--- config.mk ---
export PLATFORM = ihp-sg13g2
export DESIGN_NAME = mmu_feeder
export DESIGN_NICKNAME = d
export VERILOG_FILES = /design/src/rtl/mmu_feeder.sv
export SDC_FILE = /design/constraint.sdc
export NUM_CORES = 1
export LEC_CHECK = 0
export BUFFER_PORTS_ARGS = -buffer_cell sg13g2_buf_2
export CORE_ASPECT_RATIO = 1.2
export CORE_UTILIZATION = 56
export DETAILED_ROUTE_END_ITERATION = 7
export PLACE_DENSITY = 0.95
export SLEW_MARGIN = 25
export SYNTH_ARGS = -nofsm -noshare
export SYNTH_HDL_FRONTEND = slang
export SYNTH_SLANG_ARGS = --single-unit
--- constraint.sdc ---
create_clock -name clk -period 2.7 [get_ports clk]
set_clock_uncertainty 0.1 [all_clocks]
set_input_delay 0.675 -clock clk [delete_from_list [all_inputs] [get_ports clk]]
set_output_delay 0.675 -clock clk [all_outputs]
set_load 0.02 [all_outputs]
--- src/rtl/mmu_feeder.sv ---
// Weight-load then diagonally skewed activation sequencer for an NxN weight-stationary MMU.
// Weight row shows 1 cycle after accept and vector lane i 1+i cycles after; readies are registered phase flags, and the MMU side never stalls.
module mmu_feeder #(
  parameter int N  = 4,
  parameter int DW = 8,
  parameter int CW = 16
) (
  input  logic            clk,
  input  logic            reset,
  input  logic            start,
  input  logic            reuse_wt,
  input  logic [N*DW-1:0] s_wt_data,
  input  logic            s_wt_valid,
  output logic            s_wt_ready,
  input  logic [N*DW-1:0] s_act_data,
  input  logic            s_act_valid,
  input  logic            s_act_last,
  output logic            s_act_ready,
  output logic            control,
  output logic [N*DW-1:0] wt_arr,
  output logic [N*DW-1:0] data_arr,
  output logic [N-1:0]    lane_valid,
  output logic            busy,
  output logic            done,
  output logic [CW-1:0]   vec_count
);
  localparam int RW = (N > 1) ? $clog2(N) : 1;
  localparam logic [RW-1:0] LAST_IDX = RW'(N - 1);

  typedef enum logic [2:0] {IDLE, LOAD_WT, STREAM, FLUSH, DONE} state_t;

  state_t        state;
  logic [RW-1:0] row_cnt;
  logic [RW-1:0] flush_cnt;
  logic          wt_acc;
  logic          act_acc;

  assign wt_acc  = s_wt_valid & s_wt_ready;
  assign act_acc = s_act_valid & s_act_ready;

  always_ff @(posedge clk) begin
    if (reset) begin
      state       <= IDLE;
      row_cnt     <= '0;
      flush_cnt   <= '0;
      s_wt_ready  <= 1'b0;
      s_act_ready <= 1'b0;
      control     <= 1'b0;
      wt_arr      <= '0;
      busy        <= 1'b0;
      done        <= 1'b0;
      vec_count   <= '0;
    end else begin
      control <= 1'b0;
      wt_arr  <= '0;
      done    <= 1'b0;
      if (act_acc && vec_count != {CW{1'b1}})
        vec_count <= vec_count + CW'(1);
      case (state)
        IDLE: begin
          if (start) begin
            vec_count <= '0;
            busy      <= 1'b1;
            if (reuse_wt) begin
              state       <= STREAM;
              s_act_ready <= 1'b1;
            end else begin
              state      <= LOAD_WT;
              s_wt_ready <= 1'b1;
              row_cnt    <= '0;
            end
          end
        end
        LOAD_WT: begin
          if (wt_acc) begin
            control <= 1'b1;
            wt_arr  <= s_wt_data;
            if (row_cnt == LAST_IDX) begin
              state       <= STREAM;
              s_wt_ready  <= 1'b0;
              s_act_ready <= 1'b1;
            end else begin
              row_cnt <= row_cnt + RW'(1);
            end
          end
        end
        STREAM: begin
          if (act_acc && s_act_last) begin
            state       <= FLUSH;
            s_act_ready <= 1'b0;
            flush_cnt   <= '0;
          end
        end
        FLUSH: begin
          // Hold until the last vector's top lane has left the skew.
          if (flush_cnt == LAST_IDX) begin
            state <= DONE;
            done  <= 1'b1;
          end else begin
            flush_cnt <= flush_cnt + RW'(1);
          end
        end
        DONE: begin
          state <= IDLE;
          busy  <= 1'b0;
        end
        default: state <= IDLE;
      endcase
    end
  end

  // Non-accepting cycles push zero/invalid into every lane so bubbles keep their diagonal.
  for (genvar i = 0; i < N; i++) begin : g_lane
    logic [DW-1:0] lane_in;
    logic [DW-1:0] out_q;
    logic          out_v;

    assign lane_in               = act_acc ? s_act_data[i*DW +: DW] : '0;
    assign data_arr[i*DW +: DW]  = out_q;
    assign lane_valid[i]         = out_v;

    if (i == 0) begin : g_direct
      always_ff @(posedge clk) begin
        if (reset) begin
          out_q <= '0;
          out_v <= 1'b0;
        end else begin
          out_q <= lane_in;
          out_v <= act_acc;
        end
      end
    end else begin : g_delay
      logic [DW-1:0] dly [i];
      logic [i-1:0]  dly_v;

      always_ff @(posedge clk) begin
        if (reset) begin
          for (int j = 0; j < i; j++) dly[j] <= '0;
          dly_v <= '0;
          out_q <= '0;
          out_v <= 1'b0;
        end else begin
          dly[0]   <= lane_in;
          dly_v[0] <= act_acc;
          for (int j = 1; j < i; j++) begin
            dly[j]   <= dly[j-1];
            dly_v[j] <= dly_v[j-1];
          end
          out_q <= dly[i-1];
          out_v <= dly_v[i-1];
        end
      end
    end
  end
endmodule

==> results.toml, run 1 <==
[sta]
finalSetupTns_ps = 0
layout_min_cycle_time_ps = 1690
setup_viol = 0
finalHoldViolations = 0
fmax_ghz = 0.591
period_share_pct = 62.6
drv_fanout = 1
worst_slew_pin_slew_ps = 396
rsz0062_at_grt = "false"
drv_slew = 0
max-slew-margin-rel_pct = 84.2

[synthesis]
synth_area_leaders = "dfrbpq_1 73%, and2_1 6.7%, nor2b_1 5.5%, a21oi_1 1.7%, nand3_1 1.5%"
synth_warnings = 1
yosys.area.top_type = "dfrbpq_1"
synthesis.area_sq_um = 9670
synthDistinctLibCells = 26
synth_top_area_share_pct = 73.0
synth_seq_area_share_pct = 73.0
syn_inst = 425
ys_ff_latch = 144
syn_avg_cell_area_sq_um = 22.8

[routing]
drt-metal2-wl_um = 11100
dr_total_vias = 3973
wl_metal3_um = 8130
wl_metal4_um = 750
post-route-drc-count = 0
routed_wl_um = 19900
wl_per_cell_um = 25.2
vias_per_cell = 5.01
route.antenna.remaining_nets = 0
drt_first_pass_iters = 4
drtIter0Drc = 173

[clock_tree]
cts_setup_buffers = 0
cts_tree = "built"
root_buffer = "buf_8"
cts_resized = 0
numCtsBuffers = 49
htreeDepth = 5
clockBufferDepth = 3
ctsHoldBuffers = 0
cts.sinks = 144
clock_latency_ps = 360
path_clk_slew_ps = 30

[global_route]
grt_overflow_total = 0
grt_pass1_vias = 4108
antenna_found_initial = 0
grt_max_degree = 17
grt_pass1_wl_um = 29500
grt_usage_pct = 9.80

[setup_path]
timing.rr.start = "state[2]$_SDFFE_PP0P_"
crit_buf_inv = 3
crit_type = "reg2reg"
setup.worst_path.end_class = "flop"
arrival_ps = 1840
reg2reg_depth = 7
rrSetupSlack_ps = 1010
cp_cell_sequence = "nor2b_1 > nand3_1 > nor2_2 > buf_1 > buf_1 > buf_1 > and2_1"
critPathMaxStageDelay_ps = 240
cp-start-kind = "flop"
cp.required_ps = 2850
crit_family = "simple AND/OR/NAND/NOR gates"
crit_path_frequent_cell = "buf_1"
cp_max_fo = 8
r2r_end = "wt_arr[28]$_SDFF_PP0_"
crit_slowest_cell = "nand3_1"

[die]
num_rows = 37
die-area_sq_um = 27700
start_util_pct = 57.8
core_sq_um = 16700
die-width_um = 155
ioPinCount = 160
die_y_um = 179
tap_cells = 0

[power_and_ir_drop]
peakVddDrop_uv = 11000
p_seq_share_pct = 52.2
power_leakage_nw = 303
p_clk_share_pct = 44.9
p_sw_share_pct = 15.5
intPower_mw = 4.77
p_switching_mw = 0.876
combPwrFrac_pct = 2.8
power_density_nw_per_um2 = 413

[cells_and_area]
final_cell_mix = "159 x buf_2, 144 x dfrbpq_1, 144 x tiehi"
diodes = 0
multiInputGateArea_sq_um = 2350
regArea_sq_um = 7050
final_cell_count_no_fill = 793
fin_util_pct = 81.9
final_common_cell = "buf_2"
fillCellCount = 573
finish.net_count = 850
syn_to_final_growth_pct = 41.5
drive_gt1_share_pct = 26.6

[hold_path]
hold_end = "g_lane[3].g_delay.dly[1][1]$_SDFF_PP0_"
whs_path_depth = 1
hp-start = "g_lane[3].g_delay.dly[0][1]$_SDFF_PP0_"
hp-class = "reg2reg"

[flow_run]
drv_cap = 0

[outcome]
violations = "max-fanout violations"
status = "finished, violations left"

[placement]
routabilityCongestion = 0.554
placed_cells = 728
dp.final_hpwl_um = 13900
portBuffers = 159
## sequential cells by signal, summed over array words and instances (netlist names), 2 cells and up
| register | count |
|---|---|
| g_lane.g_delay.dly_v | 2 |
| vec_count | 16 |
| state | 3 |
| wt_arr | 32 |
| row_cnt | 2 |
| g_lane.g_delay.dly | 48 |
| g_lane.out_q | 32 |
| g_lane.out_v | 2 |
| flush_cnt | 2 |
## power by group through the flow
stage          sequential (mW)  clock [mW]  combinational [mW]
2_1_floorplan             2.98           0              0.0802
3_3_place_gp              2.97           0               0.142
3_5_place_dp              2.97           0               0.148
4_1_cts                   2.95        2.56               0.151
5_1_grt                   2.95        2.66               0.176
6_report                  2.95        2.54               0.159
## per-layer routing
metal	global-route usage, %	share of wire, %	vias up
Metal1	-	-	2105
Metal2	26.6	55	1760
Metal3	13.6	41	108
Metal4	0.599	3.8	0
Metal5	0	0	-
## Yosys cell counts
master / count
a21oi_1: 18
a221oi_1: 3
and2_1: 71
and3_1: 2
and4_1: 1
and4_2: 1
buf_1: 17
buf_8: 4
dfrbpq_1: 144
inv_1: 8
mux2_1: 2
nand2_1: 14
nand2b_1: 2
nand3_1: 16
nand3b_1: 5
nand4_1: 13
nor2_1: 12
nor2_2: 1
nor2b_1: 59
nor3_1: 14
nor4_1: 1
nor4_2: 1
o21ai_1: 12
or2_1: 2
or3_1: 1
tiehi: 1
## cells by family (layout without fill, tap and decap cells)
kind of cell | after synthesis | count (layout) | share of synthesized area, %
flip-flops | 144 | 144 | 73.0
buffers and inverters | 29 | 254 | 2.70
AND/OR/NAND/NOR | 216 | 216 | 20.6
other | 1 | 144 | 0.0751
AO/OA/AOI/OAI | 33 | 33 | 3.27
multiplexers | 2 | 2 | 0.375
## metrics by stage
step / total power, mW / setup slack (ps) / cell area (sq um) / hold slack (ps)
2_1_floorplan: 3.06 / 1180 / 10700 / 146
3_3_place_gp: 3.11 / 852 / 12100 / 148
3_5_place_dp: 3.12 / 753 / 12100 / 148
4_1_cts: 5.66 / 1040 / 13700 / 139
5_1_grt: 5.79 / 868 / 13700 / 137
6_report: 5.65 / 1010 / 13700 / 140
## worst max-delay path by stage
stage	startpoint	end	slack (ps)	depth (start not counted)
detailed placement	s_wt_valid	wt_arr[28]$_SDFF_PP0_	750	8
global placement	s_wt_valid	wt_arr[26]$_SDFF_PP0_	850	8
finish	state[2]$_SDFFE_PP0P_	wt_arr[28]$_SDFF_PP0_	1010	7
CTS	state[2]$_SDFFE_PP0P_	wt_arr[28]$_SDFF_PP0_	1040	7
floorplan	s_act_valid	g_lane[0].out_q[6]$_SDFF_PP0_	1180	6
global route	state[2]$_SDFFE_PP0P_	wt_arr[28]$_SDFF_PP0_	870	7
## final cells by class
type,count,share of cell area [%]
clock inverter,16,0.637
sequential,144,51.6
tie,144,7.64
clock buffer,49,11.0
timing repair buffer,181,11.7
inverter,8,0.318
multi-input combinational,251,17.1
Power figures use the tool's default switching activity.
==> run 2: changes to the inputs <==
ABC_AREA = 1   (was default)
CORE_UTILIZATION = 51   (was 56)
PLACE_DENSITY = 0.92   (was 0.95)
clock period = 1.57 ns   (was 2.7 ns; I/O delays follow)
==> results.toml, run 2 <==
[clock_tree]
cts_resized = 0
cts_setup_buffers = 0
cts.sinks = 144
clock_latency_ps = 370
numCtsBuffers = 49
cts_tree = "built"
root_buffer = "buf_8"
path_clk_slew_ps = 20
ctsHoldBuffers = 0
clockBufferDepth = 3
htreeDepth = 5

[sta]
period_share_pct = 88.1
rsz0062_at_grt = "false"
setup_viol = 0
worst_slew_pin_slew_ps = 288
drv_slew = 0
finalSetupTns_ps = 0
fmax_ghz = 0.723
layout_min_cycle_time_ps = 1380
finalHoldViolations = 0
max-slew-margin-rel_pct = 88.5
drv_fanout = 1

[setup_path]
critPathMaxStageDelay_ps = 220
cp_max_fo = 8
setup.worst_path.end_class = "flop"
arrival_ps = 1510
cp-start-kind = "flop"
crit_type = "reg2reg"
crit_slowest_cell = "dfrbpq_1"
cp_cell_sequence = "nor3_1 > inv_1 > nor2_1 > nand2_2 > buf_4 > buf_2 > nor2b_1"
cp.required_ps = 1700

[cells_and_area]
drive_gt1_share_pct = 27.1
final_cell_mix = "161 x buf_2, 144 x dfrbpq_1, 144 x tiehi"
regMostFlops = "g_lane.g_delay.dly"
final_common_cell = "buf_2"
largest_reg_flops = 48
final_area_sq_um = 13600
diodes = 0
fin_util_pct = 74.3
syn_to_final_growth_pct = 43.4
finish.net_count = 858
final_cell_count_no_fill = 801
reg_top3 = "g_lane.g_delay.dly x48, g_lane.out_q x32, wt_arr x32"

[synthesis]
synthTopCellsByCount = "144 x dfrbpq_1, 127 x nor2b_1, 33 x nand2_1"
syn_avg_cell_area_sq_um = 22.0
yosysMostFrequentCell = "dfrbpq_1"
synthDistinctLibCells = 20
synth_top_area_share_pct = 74.6
syn_inst = 430
synth_seq_area_share_pct = 74.6
synth_ff_type = "dfrbpq_1"
ys_ff_latch = 144
synth_area_leaders = "dfrbpq_1 75%, nor2b_1 12%, nand2_1 2.5%, nor2_1 2.1%, a21oi_1 1.5%"
synthesis.area_sq_um = 9450
yosys.area.top_type = "dfrbpq_1"
synth_warnings = 1

[global_route]
grt_overflow_total = 0
grt_max_degree = 17
grt_pass1_vias = 3875
antenna_found_initial = 0
grt_usage_pct = 8.40
grt_pass1_wl_um = 27500

[power_and_ir_drop]
power_density_nw_per_um2 = 749
peakVddDrop_uv = 9540
power_leakage_nw = 407
p_total_mw = 10.2

[routing]
drtIter0Drc = 181
dr_total_vias = 3655
wl_per_cell_um = 22.1
route.antenna.remaining_nets = 0
post-route-drc-count = 0
drt_first_pass_iters = 4
routed_wl_um = 17700
vias_per_cell = 4.56

[placement]
placed_cells = 736
portBuffers = 159
dp.final_hpwl_um = 13500
routabilityCongestion = 0.560
postPlaceCellArea_sq_um = 12000

[die]
die-width_um = 159
start_util_pct = 51.8
die-area_sq_um = 29300
ioPinCount = 160
die_y_um = 184
tap_cells = 0
core_sq_um = 18300
num_rows = 39

[hold_path]
hp-class = "in2reg"

[flow_run]
drv_cap = 0

[outcome]
violations = "max-fanout violations"
status = "finished, violations left"
-- run 2: critical path: cells and delay by family (launching register included) --
family / cells / cell delay, ps
buffers and inverters: 3 / 320
flip-flops: 1 / 220
AND/OR/NAND/NOR: 4 / 610
-- run 2: final timing paths --
path / startpoint / endpoint / slack, ps / cells past startpoint
min: s_act_data[25] / g_lane[3].g_delay.dly[0][1]$_SDFF_PP0_ / 80 / 2
max: state[1]$_SDFFE_PP0P_ / wt_arr[14]$_SDFF_PP0_ / 190 / 7
min reg2reg: g_lane[3].g_delay.dly[1][3]$_SDFF_PP0_ / g_lane[3].g_delay.dly[2][3]$_SDFF_PP0_ / 160 / 1
max reg2reg: state[1]$_SDFFE_PP0P_ / wt_arr[14]$_SDFF_PP0_ / 190 / 7
-- run 2: through the flow --
step | hold WS (ps) | setup slack, ps
floorplan | 146 | 352
global placement | 147 | 222
detailed placement | 148 | 161
CTS | 56.5 | 186
global route | 43.3 | 44.0
finish | 76.3 | 186
-- run 2: layout make-up --
| class | count | area, sq um |
|---|---|---|
| clock buffers | 49 | 1500 |
| clock inverters | 16 | 87.1 |
| fillers | 716 | 4700 |
| inverters | 24 | 132 |
| multi-input cells | 244 | 2130 |
| flip-flops and latches | 144 | 7050 |
| tie cells | 144 | 1050 |
| repair buffers | 180 | 1610 |
-- run 2: power by group --
part | switching, mW | total [mW] | internal (mW)
Clock | 1.27 | 4.31 | 3.05
Combinational | 0.350 | 0.596 | 0.246
Sequential | 0.0556 | 5.24 | 5.19
-- run 2: routing by layer --
| metal | global-route usage, % | vias up | wire length [um] |
|---|---|---|---|
| Metal4 | 0.0627 | 0 | 413 |
| Metal5 | 0 | - | 0 |
| Metal1 | - | 2042 | - |
| Metal2 | 24.9 | 1545 | 11200 |
| Metal3 | 10.6 | 68 | 6130 |
-- run 2: cells by family (layout without fill, tap and decap cells) --
logic type	after synthesis	in the layout	synth area share [%]
AO/OA/AOI/OAI	24	24	2.30
flip-flops	144	144	74.6
buffers and inverters	41	269	2.76
other	1	144	0.0768
AND/OR/NAND/NOR	220	220	20.2
==> run 3: changes to the inputs <==
HOLD_SLACK_MARGIN = 0.12   (was default)
==> results.toml, run 3 (synthesized netlist as in run 2, its figures left out) <==
[setup_path]
cp.required_ps = 1690
setup.worst_path.end_class = "flop"
cp_max_fo = 6
arrival_ps = 1500
cp_cell_sequence = "nand2_2 > nor3_2 > nand3_1 > nor2_2 > nor2_1 > nor3_1"
startpoint = "vec_count[1]$_SDFF_PP0_"
crit_slowest_cell = "nand3_1"
cp-start-kind = "flop"
reg2reg_depth = 6
timing.rr.start = "vec_count[1]$_SDFF_PP0_"
critPathMaxStageDelay_ps = 290
crit_type = "reg2reg"
rrSetupSlack_ps = 200

[power_and_ir_drop]
peakVddDrop_uv = 7020
power_leakage_nw = 375
power_density_nw_per_um2 = 706

[sta]
fmax_ghz = 0.728
finalHoldViolations = 0
rsz0062_at_grt = "false"
finalSetupTns_ps = 0
setup_viol = 0
layout_min_cycle_time_ps = 1370
worst_slew_pin_slew_ps = 289
max-slew-margin-rel_pct = 88.5
setup_slack_ps = 196
period_share_pct = 87.5
drv_fanout = 1
drv_slew = 0

[global_route]
grt_usage_pct = 9.96
antenna_found_initial = 0
grt_pass1_wl_um = 32000
grt_max_degree = 17
grt_overflow_total = 0
grt_pass1_vias = 4258

[clock_tree]
cts_tree = "built"
clockBufferDepth = 3
path_clk_slew_ps = 30
cts.sinks = 144
clock_latency_ps = 370
htreeDepth = 5
root_buffer = "buf_8"
cts_resized = 0
numCtsBuffers = 49

[hold_path]
hp-class = "reg2reg"
whs_path_depth = 1
hp-start = "g_lane[3].g_delay.dly[2][6]$_SDFF_PP0_"

[placement]
dp.final_hpwl_um = 13500
routabilityCongestion = 0.560
dpl_worst_slack_ps = 161
portBuffers = 159

[flow_run]
drv_cap = 0

[die]
num_rows = 39
die_y_um = 184
core_sq_um = 18300
tap_cells = 0
start_util_pct = 51.8
ioPinCount = 160
die-width_um = 159
die-area_sq_um = 29300

[cells_and_area]
largest_reg_flops = 48
regMostFlops = "g_lane.g_delay.dly"
final_cell_mix = "161 x buf_2, 144 x dfrbpq_1, 144 x tiehi"
reg_top3 = "g_lane.g_delay.dly x48, g_lane.out_q x32, wt_arr x32"
syn_to_final_growth_pct = 54.6
diodes = 0
drive_gt1_share_pct = 25.1
finish.net_count = 923
final_common_cell = "buf_2"

[routing]
dr_total_vias = 4139
wl_per_cell_um = 24.5
routed_wl_um = 21200
vias_per_cell = 4.78
drtIter0Drc = 225
drt_first_pass_iters = 4
route.antenna.remaining_nets = 0
post-route-drc-count = 0

[outcome]
violations = "max-fanout violations"
status = "finished, violations left"
==> run 3: cell count changes in the layout (fill, tap and decap cells not counted) <==
cell           change
buf_1              +1
dlygate4sd3_1     +64
==> run 3: routing by layer <==
metal,share of wire [%],up-vias,global-route usage [%],wire length (um)
Metal2,62,1841,29.9,13300
Metal5,0,-,0,0
Metal3,33,131,11.6,6930
Metal1,-,2167,-,-
Metal4,4.9,0,0.894,1040
==> run 3: repair_timing <==
action | in CTS | in global routing
endpoints found under the hold margin | 64 | 0
hold buffers | 64 | 0
setup endpoints to repair | 0 | 2
setup buffers | 0 | 1
==> run 3: worst paths after layout <==
check,endpoint
min reg2reg,g_lane[3].out_q[6]$_SDFF_PP0_
max,vec_count[7]$_SDFF_PP0_
min,g_lane[3].out_q[6]$_SDFF_PP0_
max reg2reg,vec_count[7]$_SDFF_PP0_
==> run 3: critical path, delay by kind of cell (launching register included) <==
family	cells	cell delay, ps
and+or+nand+nor	6	890
DFF	1	240
==> run 3: layout make-up <==
class / count / area, sq um
flip-flops and latches: 144 / 7050
fillers: 596 / 3640
repair buffers: 245 / 2660
multi-input cells: 244 / 2130
clock buffers: 49 / 1500
tie cells: 144 / 1050
inverters: 24 / 132
clock inverters: 16 / 87.1
==> run 3: metrics by stage <==
step                      power, mW  hold WS, ps  util, %  cells  area [sq um]
after floorplan                5.65          146        -    573         10500
final                          10.3          155     80.0    866         14600
after global routing           10.6          140     80.0    866         14600
after detailed placement       5.86          148     65.6    736         12000
after global placement         5.83          147     65.6    736         12000
after CTS                      10.3          155     80.0    865         14600
==> run 3: where the power goes <==
group	internal (mW)	total, mW	switching [mW]
combinational	0.331	0.713	0.382
clock	3.05	4.36	1.31
sequential	5.19	5.25	0.0577
